--- src/rtl/fp16_pkg.sv ---
// Shared fp16 field constants and the classifier state encoding.
package fp16_pkg;

  localparam int unsigned FP16_W      = 16;
  localparam int unsigned FP16_SIGN   = 15;
  localparam int unsigned FP16_EXP_HI = 14;
  localparam int unsigned FP16_EXP_LO = 10;

  typedef enum logic [1:0] {
    IDLE = 2'd0,
    SCAN = 2'd1,
    DONE = 2'd2
  } cls_state_t;

endpackage

--- src/rtl/fp16_pos_gt.sv ---
// Combinational test: candidate is a positive normal strictly greater than best.
module fp16_pos_gt
  import fp16_pkg::*;
(
  input  logic [FP16_W-1:0] cand,
  input  logic [FP16_W-1:0] best,
  output logic              gt
);

  logic cand_pos_norm;

  // Magnitude bits order correctly for positive values, exponent 31 included.
  assign cand_pos_norm = !cand[FP16_SIGN] && (cand[FP16_EXP_HI:FP16_EXP_LO] != '0);
  assign gt = cand_pos_norm && (cand[FP16_SIGN-1:0] > best[FP16_SIGN-1:0]);

endmodule

--- src/rtl/fp16_softmax_classifier.sv ---
// Captures a softmax fp16 vector, scans it serially and reports the 1-based argmax.
module fp16_softmax_classifier
  import fp16_pkg::*;
#(
  parameter int unsigned IN_OUT_NUM = 10,
  parameter int unsigned IDX_W      = $clog2(IN_OUT_NUM + 1)
) (
  input  logic                         clk,
  input  logic                         reset_b,
  input  logic                         softmax_valid,
  input  logic [IN_OUT_NUM*FP16_W-1:0] softmax_out,
  output logic                         softmax_clear,
  output logic                         class_valid,
  output logic [IDX_W-1:0]             class_idx,
  output logic [FP16_W-1:0]            class_val,
  input  logic                         class_ack,
  output logic                         busy
);

  localparam int unsigned CNT_W = (IN_OUT_NUM > 1) ? $clog2(IN_OUT_NUM) : 1;

  cls_state_t                            state;
  logic [IN_OUT_NUM-1:0][FP16_W-1:0]     buf_q;
  logic [CNT_W-1:0]                      cnt;
  logic                                  armed;
  logic [FP16_W-1:0]                     best_val;
  logic [IDX_W-1:0]                      best_idx;
  logic [FP16_W-1:0]                     cur;
  logic                                  cur_gt;
  logic [IDX_W-1:0]                      cur_idx;
  logic                                  last;

  assign cur     = buf_q[cnt];
  assign cur_idx = IDX_W'(cnt) + IDX_W'(1);
  assign last    = (cnt == CNT_W'(IN_OUT_NUM - 1));

  fp16_pos_gt u_pos_gt (
    .cand (cur),
    .best (best_val),
    .gt   (cur_gt)
  );

  always_ff @(posedge clk or negedge reset_b) begin
    if (!reset_b) begin
      state         <= IDLE;
      buf_q         <= '0;
      cnt           <= '0;
      armed         <= 1'b1;
      best_val      <= '0;
      best_idx      <= '0;
      softmax_clear <= 1'b0;
      class_valid   <= 1'b0;
      class_idx     <= '0;
      class_val     <= '0;
      busy          <= 1'b0;
    end else begin
      softmax_clear <= 1'b0;
      // Valid is level-held by the softmax, so only a low sample re-arms capture.
      if (!softmax_valid) armed <= 1'b1;
      unique case (state)
        IDLE: begin
          if (softmax_valid && armed) begin
            buf_q         <= softmax_out;
            cnt           <= '0;
            best_val      <= '0;
            best_idx      <= '0;
            armed         <= 1'b0;
            softmax_clear <= 1'b1;
            busy          <= 1'b1;
            state         <= SCAN;
          end
        end
        SCAN: begin
          if (cur_gt) begin
            best_val <= cur;
            best_idx <= cur_idx;
          end
          if (last) begin
            cnt         <= '0;
            class_valid <= 1'b1;
            class_idx   <= cur_gt ? cur_idx : best_idx;
            class_val   <= cur_gt ? cur : best_val;
            state       <= DONE;
          end else begin
            cnt <= cnt + CNT_W'(1);
          end
        end
        DONE: begin
          if (class_ack) begin
            class_valid <= 1'b0;
            class_idx   <= '0;
            class_val   <= '0;
            busy        <= 1'b0;
            state       <= IDLE;
          end
        end
        default: state <= IDLE;
      endcase
    end
  end

endmodule

--- config.mk ---
export PLATFORM = asap7
export DESIGN_NAME = fp16_softmax_classifier
export DESIGN_NICKNAME = d
export VERILOG_FILES = /design/src/rtl/fp16_pkg.sv /design/src/rtl/fp16_pos_gt.sv /design/src/rtl/fp16_softmax_classifier.sv
export SDC_FILE = /design/constraint.sdc
export NUM_CORES = 1
export LEC_CHECK = 0
export BUFFER_PORTS_ARGS = -buffer_cell BUFx4_ASAP7_75t_R
export CAP_MARGIN = 15
export CORE_MARGIN = 1.5
export CORE_UTILIZATION = 55
export CORNER = WC
export CTS_CLUSTER_SIZE = 16
export DETAILED_ROUTE_END_ITERATION = 10
export PLACE_DENSITY_LB_ADDON = 0.12
export RECOVER_POWER = 100
export SLEW_MARGIN = 40
export SYNTH_ARGS = -nofsm -noshare
export SYNTH_HDL_FRONTEND = slang
export SYNTH_SLANG_ARGS = --single-unit
export TNS_END_PERCENT = 100
--- constraint.sdc ---
# times in ps, capacitances in fF
create_clock -name clk -period 930 [get_ports clk]
set_input_delay 186 -clock clk [delete_from_list [all_inputs] [get_ports clk]]
set_output_delay 186 -clock clk [all_outputs]
set_load 1 [all_outputs]
* Word level (Yosys, flattened, before mapping) *
Index checks and enable logic that the tools add are counted.

storage, ports and cells
  bits of input ports = 164
  flip-flop bits (word level) = 210
  output and inout bits = 23
  word-level logic and storage cells = 73

cells by class
  multiplexer cells = 30
  reduce and logical (&&, ||, !) cells = 14
  add/sub/neg operators = 1
  order comparisons = 2
  equality and inequality tests = 6

operator list
  operator                                                     count
  2-to-1 mux 16 bit                                            5
  binary-select mux 16 bit (select 4 bit)                      1
  case mux 16 bit (2 select lines)                             2
  case mux 4 bit (2 select lines)                              3
  2-to-1 mux 4 bit                                             5
  > comparator 15 bit                                          1
  AND reduction 3 bit                                          3
  2-to-1 mux 1 bit                                             8
  2-to-1 mux 2 bit                                             3
  inequality test 2 bit (second input constant)                3
  case mux 2 bit (3 select lines)                              1
  nonzero test 2 bit                                           3
  less-than comparator 4 x 5 -> 1 bit (second input constant)  1
  nonzero test 5 bit                                           1
  adder 4 x 1 -> 4 bit (second input constant)                 1
  equality test 4 bit (second input constant)                  1
  case mux 1 bit (2 select lines)                              2
  AND reduction 2 bit                                          2
  logical AND 1 bit                                            3
  equality test 2 x 1 -> 1 bit (second input constant)         1
  equality test 2 bit (second input constant)                  1
  zero test 2 bit                                              1
  zero test 1 bit                                              1

* Longest topological paths before layout *
Gate-level depths: netlist of run 1.

  depth after elaboration = 8
  gate-level depth with buffers = 15
  mapped depth without buffers = 10

* By module *
From an unflattened synthesis of run 1, not the netlist that was laid out.

unflattened totals
  cells, all modules = 1172
  area, all modules = 164.390 sq um

modules (own cells, without submodules)
  module                   instances  sequential area each (sq um)  area each (sq um)  cells an instance
  fp16_softmax_classifier  1          79.607                        158.470            1113
  fp16_pos_gt              1          0.000                         5.919              59

* Least setup slack after synthesis of run 1 *
OpenSTA, ideal clock, no wires.

  path type = reg2reg
  start = register cnt[0]
  end = register class_val[10]
  setup time = 33.0 ps
  arrival = 688.5 ps
  path slack = 208.5 ps
  stages on the path, launching flop included = 15
  clock period less this slack = 721.5 ps
  required time = 897.0 ps
  path through = DFFASRHQNx1 -> BUFx12f -> BUFx12f -> AND2x2 -> AO21x1 -> AO221x1 -> OAI22x1 -> OA22x2 -> AND4x1 -> AND5x2 -> AO211x2 -> BUFx3 -> AO21x1 -> AO32x1 -> BUFx3

on the way
  cells in the longest elaborated chain, start to end = 8
  elaborated cells between the ends (all ways) = 13

RTL lines
  element                                                      line                           RTL
  from (decl)                                                  fp16_softmax_classifier.sv:24  logic [CNT_W-1:0] cnt;
  from (signal assigned)                                       fp16_softmax_classifier.sv:85  cnt <= cnt + CNT_W'(1);
  branches (longest 8 deep; another with > comparator 15 bit)  --
  to (signal assigned)                                         fp16_softmax_classifier.sv:82  class_val <= cur_gt ? cur : best_val;
  to (decl)                                                    fp16_softmax_classifier.sv:15  output logic [FP16_W-1:0] class_val,

Several ways; the timed one is not identified. The select of a mux whose other input is x is not followed.
A chain may end at the register's enable or synchronous reset.

* Final worst setup path of run 1 *
  start = register cnt[0]
  end = register best_val[6]

on the way
  cells in the longest elaborated chain, start to end = 7
  elaborated cells between the ends (all ways) = 9

RTL lines
  element                                                      line                           RTL
  binary-select mux 16 bit (select 4 bit) *                    fp16_softmax_classifier.sv:33  assign cur = buf_q[cnt];
  2-to-1 mux 16 bit (not written as such) *                    fp16_softmax_classifier.sv:33
  branches (longest 3 deep; another with > comparator 15 bit)  --
  2-to-1 mux 16 bit *                                          fp16_softmax_classifier.sv:74  if (cur_gt) begin
  case mux 16 bit (2 select lines) *                           fp16_softmax_classifier.sv:60  unique case (state)
  to (signal assigned)                                         fp16_softmax_classifier.sv:75  best_val <= cur;
  to (decl)                                                    fp16_softmax_classifier.sv:26  logic [FP16_W-1:0] best_val;

Mark *: on every way between the ends. The select of a mux whose other input is x is not followed.

==> impl_metrics.tcl, run 1 <==
set metrics [dict create \
    status "finished, violations left" \
    violations "max-slew violations" \
    die_y_um 20.1 \
    dpl_cell_area_um2 189 \
    setup_viol 0 \
    worst_path_max_delay_cell "DFFASRHQNx1" \
    post-route-util_pct 68.3 \
    hold_violations 0 \
    arrival_ps 1030 \
    r2r-start "cnt[0]" \
    final_common_cell "AO21x1" \
    gp_congestion 0.601 \
    drc_errors 0 \
    synthAdderAreaFrac_pct 0.326 \
    drive_gt1_share_pct 28.9 \
    synth_area_um2 161 \
    period_needed_ps 899 \
    cp-start-kind "flip-flop" \
    num_rows 62 \
    crit_chain "BUFx6f, AND2x2, AO21x1, AO221x1, OAI22x1, OA22x2, AND4x1, AND5x1, AO211x2, NAND2x2, AO222x2" \
    hp-class "in2async" \
    synth_cells 1088 \
    rr_worst_depth 11 \
    drtPass1Iterations 4 \
    period_share_pct 96.6 \
    yosysUniqueCellTypes 44 \
    worst_slack_ps 31.3 \
    synth_area_leaders "DFFASRHQNx1, AO21x1, NOR2x1, AND2x2, BUFx2" \
    r2r_end "best_val[6]" \
    synth_area_per_cell_um2 0.148 \
    slowest_delay_ps 116 \
    r2r_slack_ps 31 \
    postCtsSetupBuffers 0 \
    synth_compound_area_share_pct 23.6 \
    max_clock_freq_mhz 1110 \
    critPathKind "reg2reg" \
    fin_nets 1614 \
    clock_skew_ps 11.6 \
    worst_slew_pin_slew_ps 375 \
    core_um2 286 \
    wl_per_cell_um 2.37 \
    synth_top_area_share_pct 49.5 \
    yosysTopAreaCell "DFFASRHQNx1" \
    slew_headroom_pct -17.2 \
    maxCapViolCount 0 \
    clkLatencyLatePin_ps 146 \
    vias 11710 \
    ant_nets 0 \
    peakVddDrop_mv 3.31 \
    synth_xor_xnor_area_share_pct 0.897 \
    first_global_vias 10651 \
    cts-htree-levels 1 \
    grt_usage_pct 10.9 \
    die_w_um 20.1 \
    rsz0062_at_grt "no" \
    grt_start_max_net_pins 98 \
    grt_pass1_wl_um 5780 \
    io-pin-count 187 \
    grt_overflow 0 \
    synth_comb_area_leader "compound AO/OA/AOI/OAI gates" \
    ctsHoldBuffers 0 \
    synth-seq-cells 210 \
    dieArea_um2 404 \
    start_util_pct 56.3 \
    post-route-cell-area_um2 195 \
    finalSetupTns_ps 0 \
    path_delay_family "compound AO/OA/AOI/OAI gates" \
    clk_path_buf_depth 3 \
    synth-simple-area-share_pct 18.8 \
    ys_seq_area_share_pct 49.5 \
    drv_slew 152 \
    io_buffer_count 186 \
    cp-end-kind "flip-flop" \
    whs_ps 50.6 \
    clock_sinks 210 \
    layout_common_cells "AO21x1, DFFASRHQNx1, TIEHIx1" \
    area_growth_pct 21.3 \
    power.density_mw_per_mm2 7010 \
    p_leak_nw 1790 \
    pre_cts_ws_ps 95.0 \
    ys.flop_type "DFFASRHQNx1" \
    synth-async-reset-ratio_pct 100 \
    synth_warnings 1 \
    path_depth 11 \
    cts_tree "done" \
    post_cts_resized 0 \
    clk_pin_slew_worst_paths_ps 24 \
    first_iter_violations 481 \
    path_buf_inv 1 \
    wl_um 3770 \
    detailed_place_hpwl_um 2810 \
    antenna_cells 0 \
    required_ps 1062 \
    cts-root-buf "BUFx4" \
    numCtsBuffers 26 \
    vias_per_cell 7.35 \
    cp_max_fo 76 \
]
==> worst max path at each step <==
stage / startpoint / endpoint / slack [ps]
floorplan: cnt[0] / class_val[10] / 209
global placement: cnt[1] / best_val[9] / 100
detailed placement: cnt[0] / best_val[14] / 95
CTS: cnt[0] / best_val[6] / 86
global route: cnt[0] / best_val[2] / 36
finish: cnt[0] / best_val[6] / 31
==> worst reg2reg max path, stage delays in order (launching register included) <==
cell and delay [ps]:
DFFASRHQNx1 116, BUFx6f 62, AND2x2 123, AO21x1 36, AO221x1 52, OAI22x1 46
OA22x2 52, AND4x1 49, AND5x1 78, AO211x2 104, NAND2x2 80, AO222x2 88
==> cell type report <==
class / instances / area (um^2)
tie cells: 210 / 9.19
multi-input cells: 714 / 70.1
well taps: 124 / 3.62
fillers: 1592 / 90.5
clock inverters: 1 / 0.0729
inverters: 66 / 2.93
clock buffers: 47 / 7.73
repair buffers: 222 / 21.9
flip-flops and latches: 210 / 79.6
==> Yosys cell counts (2+ instances only) <==
cell	count
BUFx2	73
NAND2x1	25
OR3x1	25
OAI22x1	9
AO32x1	22
DFFASRHQNx1	210
OA21x2	4
INVx1	64
AO31x2	2
OR2x2	8
BUFx12f	3
NAND3x1	2
AOI221x1	2
MAJx2	4
OA211x2	10
BUFx4f	2
OAI21x1	6
BUFx3	18
AO21x1	248
AND3x1	26
AND5x2	2
AOI22x1	5
AO221x1	17
NOR2x1	153
OA22x2	4
XNOR2x2	8
AND2x2	89
AND4x1	2
AO222x2	18
AO22x1	13
==> power by group <==
group          internal, W  switching (W)  leakage (nW)
clock network     0.000125      0.0000754           147
logic             0.000387       0.000356          1160
registers         0.000354      0.0000691           484
==> metal layers <==
metal / wire length [um] / up-vias / global-route usage, %
M1: - / 4256 / -
M2: 1250 / 6387 / 25.2
M3: 1810 / 900 / 21.6
M4: 487 / 167 / 3.18
M5: 218 / 0 / 3.68
M6: 0 / 0 / 0
M7: 0 / - / 0
==> registers in the layout, summed over array words and instances, names as in the netlist <==
name	flops
buf_q	160
best_val	16
class_val	16
best_idx	4
class_idx	4
cnt	4
state	2
armed	1
busy	1
class_valid	1
softmax_clear	1
==> cells by family (layout without fill, tap and decap cells) <==
group | count (synthesis) | in the layout
AOI/OAI and AO/OA | 364 | 364
and+or+nand+nor | 337 | 337
DFF | 210 | 210
buffers and inverters | 163 | 336
xor gates and xnor gates | 9 | 9
adders and majority gates | 4 | 4
other | 1 | 210
==> per-stage QoR <==
| stage | total power, W | instances |
|---|---|---|
| floorplan | 0.00107 | 1297 |
| global placement | 0.00115 | 1529 |
| detailed placement | 0.00117 | 1542 |
| CTS | 0.00137 | 1590 |
| global route | 0.00142 | 1594 |
| finish | 0.00137 | 1594 |
No activity file was read; power rests on OpenSTA's default activity.
==> run 2, diff against run 1 <==
- clock period: 930 -> 950 ps (I/O delays scaled with it)
==> impl_metrics.tcl, run 2 (same netlist as run 1, synthesis figures left out) <==
set metrics [dict create \
    status "finished, final reports clean" \
    p_leak_nw 1820 \
    largest_register_ffs 160 \
    detailed_place_hpwl_um 2680 \
    area_growth_pct 21.4 \
    final_cells 1588 \
    num_rows 62 \
    cts_tree "done" \
    peakVddDrop_mv 2.71 \
    dp.cells 1534 \
    wl_um 3660 \
    antenna_cells 0 \
    io-pin-count 187 \
    numCtsBuffers 26 \
    r2r-start "cnt[2]" \
    postCtsSetupBuffers 0 \
    die_w_um 20.1 \
    vias 11565 \
    drive_gt1_share_pct 28.7 \
    first_iter_violations 388 \
    post-route-util_pct 68.4 \
    cp-end-kind "flip-flop" \
    crit_chain "AND2x2, NAND2x1, BUFx2, BUFx2, OR2x2, NAND3x1, AND5x1, AND4x1, AO221x1, AO211x2, NAND2x2, AO222x2" \
    min_to "armed" \
    cp-start-kind "flip-flop" \
    post_cts_resized 0 \
    cts-htree-levels 1 \
    startpoint "cnt[2]" \
    maxCapViolCount 0 \
    hold_violations 0 \
    clock_sinks 210 \
    hp-class "in2reg" \
    cts-root-buf "BUFx4" \
    hold_start "softmax_valid" \
    r2r_slack_ps 61 \
    start_util_pct 56.3 \
    fin_nets 1611 \
    min_path_cells 2 \
    drtPass1Iterations 4 \
    rsz0062_at_grt "no" \
    slew_headroom_pct 5.71 \
    worst_slew_pin_slew_ps 302 \
    r2r_end "best_val[5]" \
    worst_path_max_delay_cell "DFFASRHQNx1" \
    required_ps 1083 \
    io_buffer_count 186 \
    dieArea_um2 404 \
    clkLatencyLatePin_ps 145 \
    critPathKind "reg2reg" \
    drc_errors 0 \
    period_needed_ps 889 \
    rr_worst_depth 12 \
    power.density_mw_per_mm2 6780 \
    grt_pass1_wl_um 5630 \
    period_share_pct 93.6 \
    whs_ps 64.2 \
    ant_nets 0 \
    wl_per_cell_um 2.31 \
    layout_common_cells "AO21x1, DFFASRHQNx1, TIEHIx1" \
    core_um2 286 \
    drv_slew 0 \
    top_register "buf_q" \
    reg_top3 "buf_q: 160 flops, best_val: 16 flops, class_val: 16 flops" \
    clk_pin_slew_worst_paths_ps 24 \
    first_global_vias 10444 \
    clk_path_buf_depth 3 \
    vias_per_cell 7.28 \
    setup_viol 0 \
    die_y_um 20.1 \
    slowest_delay_ps 125 \
    arrival_ps 1022 \
    ctsHoldBuffers 0 \
    finalSetupTns_ps 0 \
    grt_start_max_net_pins 90 \
    grt_overflow 0 \
    final_common_cell "AO21x1" \
    gp_congestion 0.581 \
    max_clock_freq_mhz 1120 \
    cp_max_fo 25 \
    clock_skew_ps 12.7 \
    grt_usage_pct 10.6 \
    crit_top_cell "BUFx2" \
]
==> run 2: final cells by class <==
| class | instances | area, um^2 |
|---|---|---|
| tie cells | 210 | 9.19 |
| flip-flops and latches | 210 | 79.6 |
| multi-input cells | 714 | 70.3 |
| clock inverters | 1 | 0.0729 |
| fillers | 1562 | 90.3 |
| well taps | 124 | 3.62 |
| repair buffers | 219 | 22.8 |
| clock buffers | 44 | 6.85 |
| inverters | 66 | 2.93 |
==> run 2: metrics by stage <==
step	setup slack, ps	power, W	cell area [um^2]
3_5_place_dp	94.5	0.00114	187
6_report	60.7	0.00133	195
3_3_place_gp	115	0.00113	186
2_1_floorplan	229	0.00105	170
4_1_cts	90.0	0.00132	194
5_1_grt	40.6	0.00137	195
==> run 2: worst max-delay path by stage <==
stage | endpoint | slack, ps | cells past startpoint
after floorplan | class_val[10] | 229 | 14
after global placement | best_val[6] | 115 | 11
after detailed placement | best_val[5] | 95 | 12
after CTS | best_val[12] | 90 | 12
after global routing | buf_q[22] | 41 | 11
final | best_val[5] | 61 | 12
==> run 2: worst max-delay path: cells and delay by family, from the launching register on <==
kind	cells	cell delay (ps)
and+or+nand+nor	7	411
buffers and inverters	2	106
AOI/OAI and AO/OA	3	227
DFF	1	125
==> run 2: report_power, final <==
group | total (W) | switching, W | internal [W]
Combinational | 0.000733 | 0.000350 | 0.000382
Sequential | 0.000414 | 0.0000663 | 0.000347
Clock | 0.000178 | 0.0000710 | 0.000107
Total | 0.00133 | 0.000487 | 0.000836
==> run 2: routing by layer <==
metal / vias up / GRT usage [%] / routed length (um)
M1: 4247 / - / -
M2: 6343 / 24.5 / 1270
M3: 814 / 20.6 / 1740
M4: 159 / 3.41 / 431
M5: 2 / 3.73 / 213
M6: 0 / 0 / 2
M7: - / 0 / 0
